[src/rtl/pkg_8088.sv]
// Shared definitions for the 8088-style prefetch queue: fetch FSM states,
// queue depth and segment:offset -> physical address translation.
package pkg_8088;

  localparam int PQ_DEPTH = 4;
  localparam int PQ_PW    = $clog2(PQ_DEPTH);

  typedef enum logic [1:0] {
    IDLE  = 2'd0,
    FETCH = 2'd1,
    HOLD  = 2'd2
  } pq_state_t;

  // Real-mode translation; the carry out of bit 19 is dropped (1 MB wrap).
  function automatic logic [19:0] phys_addr(input logic [15:0] seg,
                                            input logic [15:0] off);
    return {seg, 4'h0} + {4'h0, off};
  endfunction

endpackage

[src/rtl/prefetch_queue_if.sv]
// Instruction-fetch memory bus: address/request out, ack/data back.
interface prefetch_queue_if;
  logic [19:0] Direction;
  logic        Mem_rd;
  logic        Mem_ack;
  logic [7:0]  Bus;

  modport master (output Direction, Mem_rd, input Mem_ack, Bus);
  modport slave  (input Direction, Mem_rd, output Mem_ack, Bus);
endinterface

[src/rtl/prefetch_queue_storage.sv]
// pq_storage: 4x8 circular byte buffer with head/tail pointers and a
// 4-byte little-endian window starting at the head. Lanes at or beyond
// the valid count read as zero.
module pq_storage
  import pkg_8088::*;
(
  input  logic             clk,
  input  logic             reset,
  input  logic             flush,
  input  logic             push,
  input  logic [7:0]       push_data,
  input  logic [PQ_PW-1:0] adv,       // head advance, taken mod depth
  input  logic [2:0]       count,
  output logic [31:0]      window
);

  logic [PQ_DEPTH-1:0][7:0] mem;
  logic [PQ_PW-1:0]         head, tail;

  // Pointers: reset and flush both empty the buffer.
  always_ff @(posedge clk) begin
    if (reset || flush) begin
      head <= '0;
      tail <= '0;
    end else begin
      if (push) tail <= tail + 1'b1;
      head <= head + adv;
    end
  end

  // Byte array: contents beyond count are masked, so no reset needed.
  always_ff @(posedge clk) begin
    if (!reset && !flush && push) mem[tail] <= push_data;
  end

  for (genvar i = 0; i < PQ_DEPTH; i++) begin : g_lane
    logic [PQ_PW-1:0] idx;
    assign idx = head + PQ_PW'(i);
    assign window[8*i +: 8] = (3'(i) < count) ? mem[idx] : 8'h00;
  end

endmodule

[src/rtl/prefetch_queue.sv]
// prefetch_queue: 4-byte instruction prefetch queue with a
// IDLE/FETCH/HOLD fetch FSM, fetch and instruction IP counters.
// Optional feature macro PQ_POP_CHECK_EN: adds Pop_err and ignores
// over-long pops instead of clamping them to Count.
module prefetch_queue
  import pkg_8088::*;
(
  input  logic                    clk,
  input  logic                    reset,
  input  logic [15:0]             CS,
  input  logic [15:0]             New_IP,
  input  logic                    Flush,
  input  logic [2:0]              Pop,
  output logic [31:0]             Instruction,
  output logic [2:0]              Count,
  output logic [15:0]             Inst_IP,
  prefetch_queue_if.master        mem
`ifdef PQ_POP_CHECK_EN
  ,
  output logic                    Pop_err
`endif
);

  pq_state_t   state, state_nxt;
  logic [15:0] fetch_ip;
  logic [2:0]  pop_eff;
  logic [2:0]  count_nxt;
  logic        ack_take;
`ifdef PQ_POP_CHECK_EN
  logic        pop_bad;
`endif

  // Effective pop: a request larger than the queue is either dropped
  // (and flagged) or trimmed to what is actually there.
  always_comb begin
    pop_eff = Pop;
`ifdef PQ_POP_CHECK_EN
    pop_bad = 1'b0;
    if (Pop > Count) begin
      pop_eff = 3'd0;
      pop_bad = 1'b1;
    end
`else
    if (Pop > Count) pop_eff = Count;
`endif
  end

  // Ack only counts while the request is actually out.
  assign ack_take  = (state == FETCH) && mem.Mem_ack;
  assign count_nxt = Count - pop_eff + {2'b00, ack_take};

  // Next fetch state; Flush always parks the FSM in HOLD for a cycle.
  always_comb begin
    state_nxt = state;
    if (Flush) begin
      state_nxt = HOLD;
    end else begin
      case (state)
        IDLE:    if (count_nxt < 3'(PQ_DEPTH)) state_nxt = FETCH;
        FETCH:   if (ack_take && count_nxt == 3'(PQ_DEPTH)) state_nxt = IDLE;
        HOLD:    state_nxt = FETCH;
        default: state_nxt = IDLE;
      endcase
    end
  end

  // FSM state register.
  always_ff @(posedge clk) begin
    if (reset) state <= IDLE;
    else       state <= state_nxt;
  end

  // Occupancy and IP counters; Flush overrides any pop/ack this cycle.
  always_ff @(posedge clk) begin
    if (reset) begin
      Count    <= 3'd0;
      Inst_IP  <= 16'h0000;
      fetch_ip <= 16'h0000;
    end else if (Flush) begin
      Count    <= 3'd0;
      Inst_IP  <= New_IP;
      fetch_ip <= New_IP;
    end else begin
      Count   <= count_nxt;
      Inst_IP <= Inst_IP + {13'd0, pop_eff};
      if (ack_take) fetch_ip <= fetch_ip + 16'd1;
    end
  end

`ifdef PQ_POP_CHECK_EN
  // One-cycle error pulse for a rejected pop.
  always_ff @(posedge clk) begin
    if (reset) Pop_err <= 1'b0;
    else       Pop_err <= pop_bad && !Flush;
  end
`endif

  assign mem.Mem_rd    = (state == FETCH);
  assign mem.Direction = phys_addr(CS, fetch_ip);

  pq_storage u_storage (
    .clk       (clk),
    .reset     (reset),
    .flush     (Flush),
    .push      (ack_take),
    .push_data (mem.Bus),
    .adv       (pop_eff[PQ_PW-1:0]),
    .count     (Count),
    .window    (Instruction)
  );

endmodule

[src/flat_wrapper.sv]
// flat-port wrapper written by rule: the top's interface ports become plain ports
module prefetch_queue_flat import pkg_8088::*;
  (clk, reset, CS, New_IP, Flush, Pop, Instruction, Count, Inst_IP, mem_Direction, mem_Mem_rd, mem_Mem_ack, mem_Bus);
  prefetch_queue_if mem_i ();
  input  logic clk;
  input  logic reset;
  input  logic [15:0] CS;
  input  logic [15:0] New_IP;
  input  logic Flush;
  input  logic [2:0] Pop;
  output logic [31:0] Instruction;
  output logic [2:0] Count;
  output logic [15:0] Inst_IP;
  output wire logic [$bits(mem_i.Direction)-1:0] mem_Direction;
  output wire logic [$bits(mem_i.Mem_rd)-1:0] mem_Mem_rd;
  input wire logic [$bits(mem_i.Mem_ack)-1:0] mem_Mem_ack;
  input wire logic [$bits(mem_i.Bus)-1:0] mem_Bus;
  assign mem_Direction = mem_i.Direction;
  assign mem_Mem_rd = mem_i.Mem_rd;
  assign mem_i.Mem_ack = mem_Mem_ack;
  assign mem_i.Bus = mem_Bus;
  prefetch_queue u_core (.clk(clk), .reset(reset), .CS(CS), .New_IP(New_IP), .Flush(Flush), .Pop(Pop), .Instruction(Instruction), .Count(Count), .Inst_IP(Inst_IP), .mem(mem_i));
endmodule
[config.mk]
export PLATFORM = ihp-sg13g2
export DESIGN_NAME = prefetch_queue_flat
export DESIGN_NICKNAME = d
export VERILOG_FILES = /design/src/rtl/pkg_8088.sv /design/src/rtl/prefetch_queue_if.sv /design/src/rtl/prefetch_queue_storage.sv /design/src/rtl/prefetch_queue.sv /design/src/flat_wrapper.sv
export SDC_FILE = /design/constraint.sdc
export NUM_CORES = 1
export LEC_CHECK = 0
export BUFFER_PORTS_ARGS = -buffer_cell sg13g2_buf_2
export CORE_ASPECT_RATIO = 0.9
export CORE_MARGIN = 22
export CORE_UTILIZATION = 57
export DETAILED_ROUTE_END_ITERATION = 8
export PLACE_DENSITY_LB_ADDON = 0.1
export SLEW_MARGIN = 30
export SYNTH_ARGS = -nofsm -noshare
export SYNTH_HDL_FRONTEND = slang
export SYNTH_HIERARCHICAL = 1
export SYNTH_SLANG_ARGS = --single-unit
[constraint.sdc]
create_clock -name clk -period 2 [get_ports clk]
set_input_delay 0.2 -clock clk [delete_from_list [all_inputs] [get_ports clk]]
set_output_delay 0.2 -clock clk [all_outputs]
set_load 0.01 [all_outputs]
[ihp-sg13g2_excerpts/config.mk]
# From ihp-sg13g2/config.mk (excerpt)
# The design's config.mk overrides what is set with ?=.
export DONT_USE_CELLS += \
sg13g2_lgcp_1 \
sg13g2_sighold \
sg13g2_slgcp_1 \
sg13g2_dfrbp_2
export MIN_ROUTING_LAYER    ?= Metal2
export MAX_ROUTING_LAYER    ?= Metal5
[ihp-sg13g2_excerpts/tech.lef]
# From ihp-sg13g2/lef/sg13g2_tech.lef (excerpt)
LAYER Metal1
  TYPE ROUTING ;
  DIRECTION HORIZONTAL ;
  PITCH 0.42 ;
  WIDTH 0.16 ;
END Metal1
LAYER Metal2
  TYPE ROUTING ;
  DIRECTION VERTICAL ;
  PITCH 0.48 ;
  WIDTH 0.20 ;
END Metal2
LAYER Metal3
  TYPE ROUTING ;
  DIRECTION HORIZONTAL ;
  PITCH 0.42 ;
  WIDTH 0.20 ;
END Metal3
LAYER Metal4
  TYPE ROUTING ;
  DIRECTION VERTICAL ;
  PITCH 0.48 ;
  WIDTH 0.20 ;
END Metal4
LAYER Metal5
  TYPE ROUTING ;
  DIRECTION HORIZONTAL ;
  PITCH 0.42 ;
  WIDTH 0.20 ;
END Metal5
# From ihp-sg13g2/lef/sg13g2_stdcell.lef (excerpt)
SITE CoreSite
  CLASS CORE ;
  SIZE 0.48 BY 3.78 ;
END CoreSite
[ihp-sg13g2_excerpts/setRC.tcl]
# From ihp-sg13g2/setRC.tcl (excerpt)
# Resistance in kohm and capacitance in pF, per um of wire. Final timing uses extracted values instead.
set_layer_rc -layer Metal2 -resistance 2.53519E-03 -capacitance 1.69121E-04
set_layer_rc -layer Metal3 -resistance 1.54329E-03 -capacitance 1.82832E-04
set_layer_rc -layer Metal4 -resistance 6.31424E-04 -capacitance 1.66454E-04
set_layer_rc -layer Metal5 -resistance 6.84051E-04 -capacitance 8.57431E-05
set_wire_rc -signal -resistance 2.07259E-03 -capacitance 1.73072E-04
set_wire_rc -clock -resistance 2.48603E-03 -capacitance 1.44812E-04
[ihp-sg13g2_excerpts/cells.lib]
/* An excerpt, not the whole library; the values are those that the flow read. Cells: for some kinds
   of gate, the type with the most total area after synthesis of the first run. It also covers part
   of the worst setup path after layout of the first run. Some of that path's arcs have their delay
   table, with only the index points near the path's slews and loads. Where several tables fit an
   arc's edges, the slowest sets its delay; tables that set no delay on this path are left out.
   Other cells, attributes and tables are omitted. */
/* ihp-sg13g2/lib/sg13g2_stdcell_typ_1p20V_25C.lib */
library (sg13g2_stdcell_typ_1p20V_25C) {
  delay_model : table_lookup;
  capacitive_load_unit (1,pf);
  leakage_power_unit : "1pW";
  time_unit : "1ns";
  voltage_unit : "1V";
  nom_temperature : 25;
  nom_voltage : 1.2;
  operating_conditions (sg13g2_stdcell_typ_1p20V_25C) {
    process : 1;
    temperature : 25;
    voltage : 1.2;
  }
  lu_table_template (TIMING_DELAY_7x7ds1) {
    variable_1 : input_net_transition;
    variable_2 : total_output_net_capacitance;
  }
  cell (sg13g2_a21oi_1) {
    area : 9.072;
    cell_leakage_power : 114.477;
    pin (Y) {
      direction : "output";
      function : "!((A1*A2)+B1)";
      max_capacitance : 0.3;
    }
    pin (A1) {
      direction : "input";
      capacitance : 0.00301392;
    }
    pin (A2) {
      direction : "input";
      capacitance : 0.00304949;
    }
    pin (B1) {
      direction : "input";
      capacitance : 0.00287829;
    }
  }
  cell (sg13g2_a221oi_1) {
    area : 14.5152;
    pin (Y) {
      direction : "output";
      function : "!((A1*A2)+(B1*B2)+C1)";
      max_capacitance : 0.3;
      timing () {
        related_pin : "A1";
        timing_sense : negative_unate;
        timing_type : combinational;
        when : "(A2 * B1 * !B2 * !C1)";
        cell_rise (TIMING_DELAY_7x7ds1) {
          index_1 ("0.0186, 0.0966, 0.174");
          index_2 ("0.001, 0.0234");
          values ( \
            "0.10679, 0.30735", \
            "0.135137, 0.3378", \
            "0.154811, 0.360753" \
          );
        }
      }
    }
    pin (A1) {
      direction : "input";
      capacitance : 0.00296655;
    }
    pin (A2) {
      direction : "input";
      capacitance : 0.00300247;
    }
    pin (B1) {
      direction : "input";
      capacitance : 0.00292453;
    }
    pin (B2) {
      direction : "input";
      capacitance : 0.00302059;
    }
    pin (C1) {
      direction : "input";
      capacitance : 0.0028559;
    }
  }
  cell (sg13g2_buf_1) {
    area : 7.2576;
    pin (X) {
      direction : "output";
      function : "A";
      max_capacitance : 0.3;
      timing () {
        related_pin : "A";
        timing_sense : positive_unate;
        timing_type : combinational;
        cell_rise (TIMING_DELAY_7x7ds1) {
          index_1 ("0.174, 0.3294");
          index_2 ("0.001, 0.0234");
          values ( \
            "0.103788, 0.170779", \
            "0.132908, 0.202704" \
          );
        }
      }
    }
    pin (A) {
      direction : "input";
      capacitance : 0.00226339;
    }
  }
  cell (sg13g2_buf_2) {
    area : 9.072;
    pin (X) {
      direction : "output";
      function : "A";
      max_capacitance : 0.6;
      timing () {
        related_pin : "A";
        timing_sense : positive_unate;
        timing_type : combinational;
        cell_fall (TIMING_DELAY_7x7ds1) {
          index_1 ("0.0186, 0.0966, 0.174");
          index_2 ("0.001, 0.0468");
          values ( \
            "0.0610477, 0.122568", \
            "0.0973287, 0.160149", \
            "0.121182, 0.185907" \
          );
        }
      }
    }
    pin (A) {
      direction : "input";
      capacitance : 0.00261926;
    }
  }
  cell (sg13g2_dfrbpq_1) {
    area : 48.9888;
    cell_leakage_power : 510.516;
    pin (Q) {
      direction : "output";
      function : "IQ";
      max_capacitance : 0.3;
      timing () {
        related_pin : "CLK";
        timing_sense : non_unate;
        timing_type : rising_edge;
        cell_rise (TIMING_DELAY_7x7ds1) {
          index_1 ("0.0186, 0.0966, 0.174");
          index_2 ("0.0234, 0.039");
          values ( \
            "0.221556, 0.264872", \
            "0.259702, 0.303134", \
            "0.28525, 0.328671" \
          );
        }
      }
    }
    pin (CLK) {
      direction : "input";
      capacitance : 0.00276968;
    }
    pin (D) {
      direction : "input";
      capacitance : 0.00141962;
    }
    pin (RESET_B) {
      direction : "input";
      capacitance : 0.00508666;
    }
    ff (IQ,IQN) {
      clear : "RESET_B'";
      clocked_on : "CLK";
      next_state : "D";
    }
  }
  cell (sg13g2_mux2_1) {
    area : 18.144;
    cell_leakage_power : 246.339;
    pin (X) {
      direction : "output";
      function : "(!S*A0)+(S*A1)";
      max_capacitance : 0.3;
    }
    pin (A0) {
      direction : "input";
      capacitance : 0.00278055;
    }
    pin (A1) {
      direction : "input";
      capacitance : 0.00288461;
    }
    pin (S) {
      direction : "input";
      capacitance : 0.00505031;
    }
  }
  cell (sg13g2_nand2_2) {
    area : 10.8864;
    pin (Y) {
      direction : "output";
      function : "!(A*B)";
      max_capacitance : 0.6;
      timing () {
        related_pin : "B";
        timing_sense : negative_unate;
        timing_type : combinational;
        cell_fall (TIMING_DELAY_7x7ds1) {
          index_1 ("0.0186, 0.0966");
          index_2 ("0.001, 0.0468");
          values ( \
            "0.0335398, 0.133185", \
            "0.0573555, 0.170153" \
          );
        }
      }
    }
    pin (A) {
      direction : "input";
      capacitance : 0.00559162;
    }
    pin (B) {
      direction : "input";
      capacitance : 0.00571313;
    }
  }
  cell (sg13g2_o21ai_1) {
    area : 9.072;
    pin (Y) {
      direction : "output";
      function : "!((A1+A2)*B1)";
      max_capacitance : 0.3;
      timing () {
        related_pin : "A2";
        timing_sense : negative_unate;
        timing_type : combinational;
        cell_rise (TIMING_DELAY_7x7ds1) {
          index_1 ("0.0186, 0.0966");
          index_2 ("0.001, 0.0234");
          values ( \
            "0.0584838, 0.216364", \
            "0.0878974, 0.251992" \
          );
        }
      }
    }
    pin (A1) {
      direction : "input";
      capacitance : 0.00337155;
    }
    pin (A2) {
      direction : "input";
      capacitance : 0.0033406;
    }
    pin (B1) {
      direction : "input";
      capacitance : 0.00320963;
    }
  }
  cell (sg13g2_xnor2_1) {
    area : 14.5152;
    cell_leakage_power : 194.767;
    pin (Y) {
      direction : "output";
      function : "!(A^B)";
      max_capacitance : 0.3;
      timing () {
        related_pin : "B";
        timing_sense : positive_unate;
        timing_type : combinational;
        when : "A";
        cell_fall (TIMING_DELAY_7x7ds1) {
          index_1 ("0.0186, 0.0966, 0.174");
          index_2 ("0.001, 0.0234");
          values ( \
            "0.0719399, 0.16319", \
            "0.103958, 0.197621", \
            "0.124748, 0.219568" \
          );
        }
      }
    }
    pin (A) {
      direction : "input";
      capacitance : 0.00562179;
    }
    pin (B) {
      direction : "input";
      capacitance : 0.00508831;
    }
  }
}
The excerpt's cells in the synthesized netlist of the first run
- cells by type (cell type ; count ; total area (µm²)):
    dfrbpq_1 ; 73 ; 3576.2
    mux2_1 ; 49 ; 889.1
    a21oi_1 ; 63 ; 571.5
    xnor2_1 ; 37 ; 537.1
    o21ai_1 ; 38 ; 344.7
    buf_1 ; 14 ; 101.6
    a221oi_1 ; 6 ; 87.1
    buf_2 ; 5 ; 45.4
    nand2_2 ; 1 ; 10.9
    other types (29) ; 289 ; 3262.1
    total ; 575 ; 9425.6

Slew, load and delay along the final worst setup path of the first run
Extracted parasitics: loads include the wires, and delays are computed at the effective capacitance, not at the whole load.
- kind: register to output
- clock arrival at the launching flip-flop: 0.3357 ns
- arcs (cell type ; pins ; edge in and out ; wire delay to the input (ns) ; input transition (ns) ; output load (pF) ; arc delay (ns)):
    dfrbpq_1 ; CLK to Q ; rise to rise ; 0.0000 ; 0.0342 ; 0.0290 ; 0.2447
    a22oi_1 ; A1 to Y ; rise to fall ; 0.0004 ; 0.1235 ; 0.0069 ; 0.1127
    o21ai_1 ; A2 to Y ; fall to rise ; 0.0001 ; 0.0835 ; 0.0054 ; 0.1153
    nand2_1 ; B to Y ; rise to fall ; 0.0000 ; 0.0952 ; 0.0184 ; 0.1406
    a21o_1 ; A2 to X ; fall to fall ; 0.0001 ; 0.1186 ; 0.0086 ; 0.1600
    a221oi_1 ; A1 to Y ; fall to rise ; 0.0001 ; 0.0434 ; 0.0113 ; 0.2085
    buf_1 ; A to X ; rise to rise ; 0.0001 ; 0.2022 ; 0.0125 ; 0.1438
    nand2_2 ; B to Y ; rise to fall ; 0.0001 ; 0.0632 ; 0.0059 ; 0.0585
    xnor2_1 ; B to Y ; fall to fall ; 0.0000 ; 0.0350 ; 0.0031 ; 0.0871
    buf_2 ; A to X ; fall to fall ; 0.0000 ; 0.0400 ; 0.0146 ; 0.0892
- arrival time: 1.6972 ns
- data required time: 1.8000 ns
- slack: 0.1028 ns

==> results of run 1 <==
-- layout make-up --
cell class	count	area, sq um	area share, %
multi-input cells	444	5329	46.66
flip-flops and latches	73	3585	31.39
repair buffers	165	1417	12.41
tie cells	73	529.8	4.639
clock buffers	17	391.9	3.431
inverters	24	130.6	1.144
clock inverters	7	38.10	0.3336
-- synth_stat cells, drive strengths merged, types with 8 or more instances --
library cell	n	area share, %
xor2	18	2.8
a21oi	64	6.2
a21o	8	1.1
mux4	16	6.5
nand2	44	3.4
xnor2	37	5.7
mux2	49	9.4
nor2b	17	1.7
nand3	11	1.1
o21ai	38	3.7
nand2b	27	2.6
buf	32	4.1
inv	24	1.4
and4	10	1.5
and2	24	2.3
or2	12	1.2
dfrbpq	73	38
nor2	31	2.4
nor3	11	1.2
-- cell families after synthesis --
group / synth area share (%)
AO/OA/AOI/OAI: 12.59
multiplexers: 15.90
buffers and inverters: 5.525
XOR/XNOR: 8.470
flip-flops: 37.94
AND/OR/NAND/NOR: 19.42
other: 0.1540
-- sequential cells by signal, summed over array words and instances (netlist names) --
signal,flops
u_core/u_storage/tail,2
u_core/u_storage/head,2
u_core/state,2
u_core/u_storage/mem,32
u_core/Count,3
u_core/Inst_IP,16
u_core/fetch_ip,16
-- per-stage QoR --
stage,hold slack [ns],utilization (%),setup TNS (ns),instances,instance area (sq um)
floorplan,0.2867,-,0,646,9941
global placement,0.3039,66.71,0,773,10920
detailed placement,0.3180,66.71,0,773,10920
CTS,0.01970,69.44,0,799,11370
global route,0.03424,69.76,-0.1394,803,11420
finish,0.04012,69.76,0,803,11420
-- metal layers --
| metal | vias up | track usage, % | share of wire (%) |
|---|---|---|---|
| Metal1 | 2450 | - | - |
| Metal2 | 2088 | 23.18 | 55 |
| Metal3 | 106 | 13.86 | 43 |
| Metal4 | 0 | 0 | 2.6 |
| Metal5 | - | 0 | 0 |
-- power breakdown --
part	switching (uW)	internal, uW	total (uW)
Clock	415	613	1030
Combinational	246	234	480
Sequential	67.2	2090	2150
-- worst max-delay path by stage --
stage                                           from           endpoint  depth (start not counted)
detailed placement   u_core/fetch_ip[4]$_SDFFE_PP0P_  mem_Direction[19]                          8
CTS                  u_core/fetch_ip[5]$_SDFFE_PP0P_  mem_Direction[17]                          9
floorplan            u_core/fetch_ip[5]$_SDFFE_PP0P_  mem_Direction[19]                          8
global route         u_core/fetch_ip[5]$_SDFFE_PP0P_  mem_Direction[19]                          8
global placement                               CS[1]  mem_Direction[19]                          9
finish              u_core/fetch_ip[11]$_SDFFE_PP0P_  mem_Direction[17]                          9
-- repair_timing --
item	4_1_cts	5_1_grt
pin swaps	4	5
gates resized for setup	1	7
setup buffers	2	4
endpoints found under the hold margin	0	0
endpoints found under the setup margin	2	7
==> results.py, run 1 <==
metrics = {
    "floorplan": {
        "start_util_pct": 57.57,
        "rows": 32,
        "num_io_pins": 119,
        "taps": 0,
        "die_h_um": 166.0,
        "die_w_um": 179.6,
        "die_area_sq_um": 29800,
        "core_area_sq_um": 16370,
    },
    "logic_synthesis": {
        "synth_seq_cells": 73,
        "syn_area_sq_um": 9426,
        "synth_cell_types": 38,
        "seq_area_frac_synth_pct": 37.94,
        "ys_warn_count": 5,
        "synth_cells": 575,
        "synthFlopType": "dfrbpq_1",
        "synth_area_per_cell_sq_um": 16.39,
    },
    "worst_setup_path": {
        "worstPathRequired_ns": 1.80,
        "crit_family": "compound AO/OA/AOI/OAI gates",
        "slowest_delay_ns": 0.24,
        "r2r-end": "u_core/Inst_IP[14]$_SDFF_PP0_",
        "cp_max_fo": 6,
        "r2r_start": "u_core/Count[2]$_SDFF_PP0_",
        "path_cells": "a22oi_1, o21ai_1, nand2_1, a21o_1, a221oi_1, buf_1, nand2_2, xnor2_1, buf_2",
        "cp_slowest_cell": "dfrbpq_1",
        "worst_setup_path_start_kind": "flip-flop",
        "r2r_cells": 9,
        "cp-end-kind": "primary output",
        "critical_path_buf_inv_count": 2,
        "critPathKind": "flip-flop to primary output",
        "cp.arrival_ns": 1.70,
        "r2r_slack_ns": 0.37,
    },
    "detailed_routing": {
        "dr.first_iter.drc_count": 309,
        "via_per_inst": 5.783,
        "routedLengthmetal2_mm": 10.99,
        "vias": 4644,
        "drc_errors": 0,
        "drt_wl_total_mm": 20.05,
        "first_pass_iters": 5,
        "dr_wl_metal3_mm": 8.538,
        "route.metal4.wl_um": 523,
        "wire_per_inst_um": 24.97,
        "ant_nets": 0,
    },
    "sta": {
        "worst_pin_slew_ns": 0.4080,
        "finalCriticalPeriod_ns": 1.897,
        "drv_fanout": 1,
        "slew_viol_final": 0,
        "fin_skew_ns": 0.008132,
        "period_share_pct": 94.86,
        "hold_viol": 0,
        "rsz0062_at_grt": "true",
        "slew_headroom_pct": 83.73,
        "worst_slack_ns": 0.1028,
        "fmax_mhz": 527.1,
        "setup_viol": 0,
    },
    "finish": {
        "drive_gt1_share_pct": 19.30,
        "n_fill_cell": 797,
        "final_cell_mix": "buf_2 (121), tiehi (73), dfrbpq_1 (68), a21oi_1 (63), mux2_1 (49)",
        "nets": 845,
        "antennaDiodeCount": 0,
        "area_delta_synth_final_pct": 21.17,
        "layout_commonest_cell": "buf_2",
    },
    "pwr": {
        "power_density_nw_per_um2": 320.6,
        "power.leakage_uw": 0.3750,
        "ir_worst_vdd_v": 0.004562,
        "power.total_uw": 3662,
    },
    "cts": {
        "clock_latency_ns": 0.34,
        "cts_tree": "done",
        "h-tree-depth": 4,
        "numCtsBuffers": 17,
        "clkSinkCount": 73,
        "hold_buffers": 0,
        "cts_buffer_depth": 2,
        "path_clk_slew_ns": 0.03,
        "cts_root_buffer": "buf_4",
    },
    "hold_path": {
        "min_from": "reset",
        "hold_class": "primary input to flip-flop",
        "whs_endpoint": "u_core/fetch_ip[0]$_SDFFE_PP0P_",
        "holdPathStages": 2,
    },
    "flow_run": {
        "drv_cap": 0,
    },
    "global_route": {
        "grt_pass1_wl_mm": 30.92,
        "grt_max_degree": 17,
        "grt_use_total_pct": 9.034,
        "grt-ovfl-total": 0,
        "antenna_found_initial": 0,
        "grt_pass1_vias": 4695,
    },
    "place": {
        "io_buffers": 118,
        "dp_slack_ns": 0.2834,
        "gp_congestion": 0.5185,
        "dp_hpwl_mm": 15.94,
    },
    "status": {
        "violations": "fanout limit",
        "status": "finished with violations",
    },
}
No activity file was read; power rests on OpenSTA's default activity.
==> run 2, diff against run 1 <==
- ABC_AREA: unset -> 1
- GPL_ROUTABILITY_DRIVEN: unset -> 0
==> results.py, run 2 <==
metrics = {
    "status": {
        "status": "finished with violations",
        "violations": "fanout limit, setup timing",
    },
    "sta": {
        "fin_skew_ns": 0.005862,
        "period_share_pct": 120.1,
        "finalCriticalPeriod_ns": 2.402,
        "slew_viol_final": 0,
        "fmax_mhz": 416.4,
        "drv_fanout": 1,
        "worst_pin_slew_ns": 0.3411,
        "setup_viol": 14,
        "rsz0062_at_grt": "true",
        "slew_headroom_pct": 86.39,
        "worst_slack_ns": -0.4016,
        "hold_viol": 0,
    },
    "logic_synthesis": {
        "yosysTopAreaCell": "dfrbpq_1",
        "ys_top_cells_by_area": "dfrbpq_1 (38%), nand2_1 (23%), nand3_1 (7.1%), inv_1 (4.5%), nor2b_1 (3.7%)",
        "syn_area_sq_um": 9518,
        "synth_comb_area_leader": "simple AND/OR/NAND/NOR gates",
        "ys_warn_count": 5,
        "synthFlopType": "dfrbpq_1",
        "synth_mux_area_share_pct": 0,
        "synthTopCellsByCount": "nand2_1 (298), inv_1 (79), nand3_1 (75)",
        "synthSimpleGateAreaFrac_pct": 42.19,
        "synth_cell_types": 29,
        "yosysMostFrequentCell": "nand2_1",
        "seq_area_frac_synth_pct": 37.57,
        "synth-compound-area-share_pct": 6.461,
        "synth_seq_cells": 73,
        "yosysTopAreaCellShare_pct": 37.57,
        "synth_cells": 790,
        "synth_area_per_cell_sq_um": 12.05,
        "synthXorXnorAreaFrac_pct": 5.642,
    },
    "finish": {
        "utilization_pct": 73.07,
        "regMostFlops": "u_core/u_storage/mem",
        "final_cell_mix": "nand2_1 (292), buf_2 (121), buf_1 (95), inv_1 (85), nand3_1 (75)",
        "top_regs": "u_core/u_storage/mem: 32 flops, u_core/Inst_IP: 16 flops, u_core/fetch_ip: 16 flops",
        "drive_gt1_share_pct": 17.20,
        "antennaDiodeCount": 0,
        "layout_commonest_cell": "nand2_1",
        "n_fill_cell": 853,
        "seq_area_sq_um": 3585,
        "nets": 1112,
        "largest_register_ffs": 32,
        "design_area_sq_um": 12010,
        "area_delta_synth_final_pct": 26.13,
        "multi_input_area_sq_um": 5216,
    },
    "cts": {
        "numCtsBuffers": 17,
        "clock_latency_ns": 0.33,
        "cts_buffer_depth": 2,
        "cts_root_buffer": "buf_4",
        "h-tree-depth": 4,
        "path_clk_slew_ns": 0.04,
        "cts_tree": "done",
        "clkSinkCount": 73,
        "hold_buffers": 0,
    },
    "floorplan": {
        "taps": 0,
        "die_w_um": 180.2,
        "die_area_sq_um": 30020,
        "die_h_um": 166.6,
        "start_util_pct": 57.93,
        "core_area_sq_um": 16430,
        "num_io_pins": 119,
        "rows": 32,
    },
    "detailed_routing": {
        "dr.first_iter.drc_count": 411,
        "wire_per_inst_um": 22.81,
        "drc_errors": 0,
        "first_pass_iters": 4,
        "vias": 5919,
        "ant_nets": 0,
        "drt_wl_total_mm": 24.40,
        "via_per_inst": 5.532,
    },
    "place": {
        "placed_area_sq_um": 11190,
        "io_buffers": 118,
        "dp_hpwl_mm": 18.75,
    },
    "global_route": {
        "grt-ovfl-total": 0,
        "use_metal2_pct": 27.03,
        "use_metal4_pct": 0.7470,
        "grt_pass1_wl_mm": 37.66,
        "grt_pass1_vias": 5765,
        "grt_max_degree": 17,
        "antenna_found_initial": 0,
        "grt_use_metal3_pct": 16.66,
        "top_usage_layer": "Metal2",
        "grt_use_total_pct": 10.77,
    },
    "worst_setup_path": {
        "worst_setup_path_start_kind": "flip-flop",
        "cp-end-kind": "primary output",
        "cp_max_fo": 2,
        "critPathKind": "flip-flop to primary output",
        "cp.arrival_ns": 2.20,
        "worstPathRequired_ns": 1.80,
        "r2r_slack_ns": -0.06,
    },
    "pwr": {
        "power_density_nw_per_um2": 311.7,
        "power.leakage_uw": 0.3322,
        "ir_worst_vdd_v": 0.006813,
    },
    "flow_run": {
        "drv_cap": 0,
    },
    "hold_path": {
        "hold_class": "primary input to flip-flop",
    },
}
run 2: cell count changes after synthesis, sizes merged, moves of 24 or more:
cell,previous run,this run
and2,24,0
nand3,11,75
inv,24,82
nand2,44,309
nor2b,17,42
a21oi,64,25
mux2,49,0
run 2: routing by layer:
layer	wire [um]	part of all wire, %
Metal2	12010	49
Metal3	10730	44
Metal4	1625	6.7
Metal5	40	0.16
run 2: what timing repair did:
action / in CTS / in global routing
resized for setup: 11 / 10
pin swaps: 14 / 11
gates cloned: 0 / 0
setup buffers: 52 / 7
setup endpoints to repair: 12 / 24
run 2: metrics by stage:
step	worst slack [ns]	TNS, ns	power, uW	cells	hold WS [ns]
detailed placement	-0.1318	-0.6557	2675	1002	0.3047
global placement	-0.0004976	-0.0004976	2648	1002	0.2918
floorplan	0.1767	0	2478	861	0.2735
global route	-0.5496	-5.207	3867	1070	0.04373
CTS	-0.3161	-1.855	3735	1077	0.03527
finish	-0.4016	-2.480	3742	1070	0.05231
run 2: power breakdown:
group	internal (uW)	switching, uW	total, uW
clock	613	432	1050
sequential	2090	54.4	2140
combinational	234	321	554
total	2930	807	3740
run 2: path summary, 6_finish.rpt:
check                                                         from                                 end  cells after the start
worst max-delay path               u_core/fetch_ip[4]$_SDFFE_PP0P_                   mem_Direction[19]                     20
worst min-delay path                                         reset     u_core/fetch_ip[2]$_SDFFE_PP0P_                      2
worst max register to register          u_core/Count[0]$_SDFF_PP0_       u_core/Inst_IP[15]$_SDFF_PP0_                     19
worst min register to register  u_core/u_storage/mem[13]$_DFFE_PP_  u_core/u_storage/mem[13]$_DFFE_PP_                      2
run 2: critical path, cell delays in order, from the launching register on:
cell and delay [ns]:
dfrbpq_2 0.20, nand2_2 0.05, o21ai_1 0.15, nand2_1 0.09
o21ai_1 0.08, nand2_1 0.09, buf_1 0.08, nand3_1 0.05
nand3_1 0.08, nand3_1 0.08, nand3_1 0.12, nand3_1 0.06
nand2_1 0.07, o21ai_1 0.13, nand3_1 0.12, nand2_2 0.06
nand2_2 0.06, nor2b_2 0.07, nand2_2 0.05, xnor2_1 0.09
buf_2 0.09
run 2: cell families after synthesis:
group                  Yosys count
other                            2
AO/OA/AOI/OAI                   65
flip-flops                      73
AND/OR/NAND/NOR                500
buffers and inverters          113
XOR/XNOR                        37
run 2: area by class of cell:
class | count | share of cell area, %
clock buffers | 17 | 3.264
clock inverters | 7 | 0.3174
repair buffers | 216 | 14.89
flip-flops and latches | 73 | 29.86
tie cells | 73 | 4.413
inverters | 82 | 3.808
multi-input cells | 602 | 43.45
==> run 3, diff against run 2 <==
- CORE_ASPECT_RATIO: 0.9 -> unset
- CORE_UTILIZATION: 57 -> 51
- clock period: 2 -> 2.14 ns (I/O delays scaled with it)
==> results.py, run 3 (synthesis results as in run 2) <==
metrics = {
    "status": {
        "status": "finished with violations",
        "violations": "fanout limit, setup timing",
    },
    "worst_setup_path": {
        "cp.arrival_ns": 2.08,
        "critPathKind": "flip-flop to primary output",
        "path_common_cell": "nand3_1",
        "critical_path_buf_inv_count": 1,
        "cp-end-kind": "primary output",
        "critPathLaunch": "u_core/fetch_ip[4]$_SDFFE_PP0P_",
        "r2r_start": "u_core/Count[1]$_SDFF_PP0_",
        "slowest_delay_ns": 0.19,
        "crit_family": "simple AND/OR/NAND/NOR gates",
        "cp_max_fo": 2,
        "cp_slowest_cell": "dfrbpq_2",
        "worst_setup_path_start_kind": "flip-flop",
        "worstPathRequired_ns": 1.93,
        "path_cells": "nand2_2, o21ai_1, nand2_1, o21ai_1, nand2_1, nand3_1, nand3_1, nand3_1, nand3_1, nand3_1, nand2_2, o21ai_1, nand3_1, nand2_2, nand2_2, nor2b_2, nand2_2, xnor2_1, buf_2",
    },
    "pwr": {
        "switchingPower_uw": 696.7,
        "power.leakage_uw": 0.4425,
        "ir_worst_vdd_v": 0.01251,
        "swShare_pct": 20.28,
        "comb_power_share_pct": 14.5,
        "p_seq_share_pct": 58.2,
        "internal_power_uw": 2739,
        "clockPowerShare_pct": 27.3,
        "power_density_nw_per_um2": 289.3,
    },
    "sta": {
        "slew_viol_final": 0,
        "worst_slack_ns": -0.1582,
        "worst_pin_slew_ns": 0.3263,
        "rsz0062_at_grt": "true",
        "fmax_mhz": 435.1,
        "holdWs_ns": 0.07042,
        "setup_viol": 4,
        "setup_tns_ns": -0.4833,
        "slew_headroom_pct": 86.99,
        "hold_viol": 0,
        "finalCriticalPeriod_ns": 2.298,
        "period_share_pct": 107.4,
        "drv_fanout": 1,
        "fin_skew_ns": 0.004008,
    },
    "hold_path": {
        "min_from": "New_IP[2]",
        "hold_class": "primary input to flip-flop",
    },
    "finish": {
        "antennaDiodeCount": 0,
        "utilization_pct": 65.85,
        "area_delta_synth_final_pct": 24.76,
        "final_cell_mix": "nand2_1 (290), buf_2 (121), inv_1 (86), buf_1 (76), nand3_1 (75)",
        "top_regs": "u_core/u_storage/mem: 32 flops, u_core/Inst_IP: 16 flops, u_core/fetch_ip: 16 flops",
        "drive_gt1_share_pct": 17.70,
        "regMostFlops": "u_core/u_storage/mem",
        "layout_commonest_cell": "nand2_1",
        "largest_register_ffs": 32,
        "nets": 1093,
        "instances_no_fill": 1051,
    },
    "global_route": {
        "grt-ovfl-total": 0,
        "antenna_found_initial": 0,
        "grt_pass1_wl_mm": 33.43,
        "grt_use_total_pct": 8.681,
        "grt_max_degree": 17,
        "grt_pass1_vias": 5349,
    },
    "place": {
        "dp_hpwl_mm": 17.52,
        "io_buffers": 118,
        "dp_cells": 989,
    },
    "cts": {
        "cts_buffer_depth": 2,
        "h-tree-depth": 4,
        "cts_tree": "done",
        "numCtsBuffers": 17,
        "clock_latency_ns": 0.33,
        "hold_buffers": 0,
        "path_clk_slew_ns": 0.03,
        "clkSinkCount": 73,
        "cts_root_buffer": "buf_4",
    },
    "detailed_routing": {
        "first_pass_iters": 4,
        "dr.first_iter.drc_count": 320,
        "drt_wl_total_mm": 21.37,
        "route.metal4.wl_um": 861,
        "dr_wl_metal3_mm": 8.943,
        "vias": 5575,
        "routedLengthmetal2_mm": 11.57,
        "ant_nets": 0,
        "wire_per_inst_um": 20.33,
        "drc_errors": 0,
        "via_per_inst": 5.304,
    },
    "floorplan": {
        "core_area_sq_um": 18040,
        "die_area_sq_um": 32620,
        "rows": 35,
        "taps": 0,
        "start_util_pct": 52.78,
        "num_io_pins": 119,
        "die_h_um": 180.6,
        "die_w_um": 180.6,
    },
    "flow_run": {
        "drv_cap": 0,
    },
}
## run 3: layer usage
| metal | vias to the layer above | part of all wire, % | global-route usage (%) |
|---|---|---|---|
| Metal3 | 169 | 42 | 12.92 |
| Metal4 | 0 | 4.0 | 0.2867 |
| Metal1 | 2965 | - | - |
| Metal2 | 2441 | 54 | 22.69 |
| Metal5 | - | 0 | 0 |
## run 3: power groups by stage
stage	logic [uW]	clock network [uW]	registers, uW
finish	500	937	2000
global route	557	1010	2010
CTS	491	957	2000
detailed placement	471	0	2020
global placement	452	0	2010
floorplan	313	0	2000
## run 3: path summary, 6_finish.rpt
check | cells past startpoint | to | slack, ns
worst max-delay path | 19 | mem_Direction[19] | -0.16
worst max register to register | 17 | u_core/Inst_IP[11]$_SDFF_PP0_ | 0.03
worst min register to register | 2 | u_core/u_storage/mem[29]$_DFFE_PP_ | 0.31
worst min-delay path | 3 | u_core/Inst_IP[2]$_SDFF_PP0_ | 0.07
## run 3: worst min-delay path: stages
cell     delay, ns
buf_2         0.06
nand2_1       0.04
o21ai_1       0.04
## run 3: metrics by stage
step	setup slack (ns)	power [uW]	instance area (sq um)
global placement	0.04372	2466	11100
floorplan	0.2977	2316	10030
detailed placement	-0.01357	2489	11100
global route	-0.3580	3575	11880
CTS	-0.1101	3448	11730
finish	-0.1582	3436	11880
## run 3: area by class of cell
class                      instances  area [sq um]
fill                             969          6160
multi-input combinational        602          5224
sequential                        73          3587
timing repair buffer             197          1649
tie                               73         529.8
inverter                          82         455.4
clock buffer                      17         391.9
clock inverter                     7         38.10
## run 3: repair_timing
item / 4_1_cts / 5_1_grt
pin swaps: 5 / 17
endpoints found under the setup margin: 4 / 15
hold endpoints to repair: 0 / 0
gates resized for setup: 9 / 14
setup buffers: 24 / 26
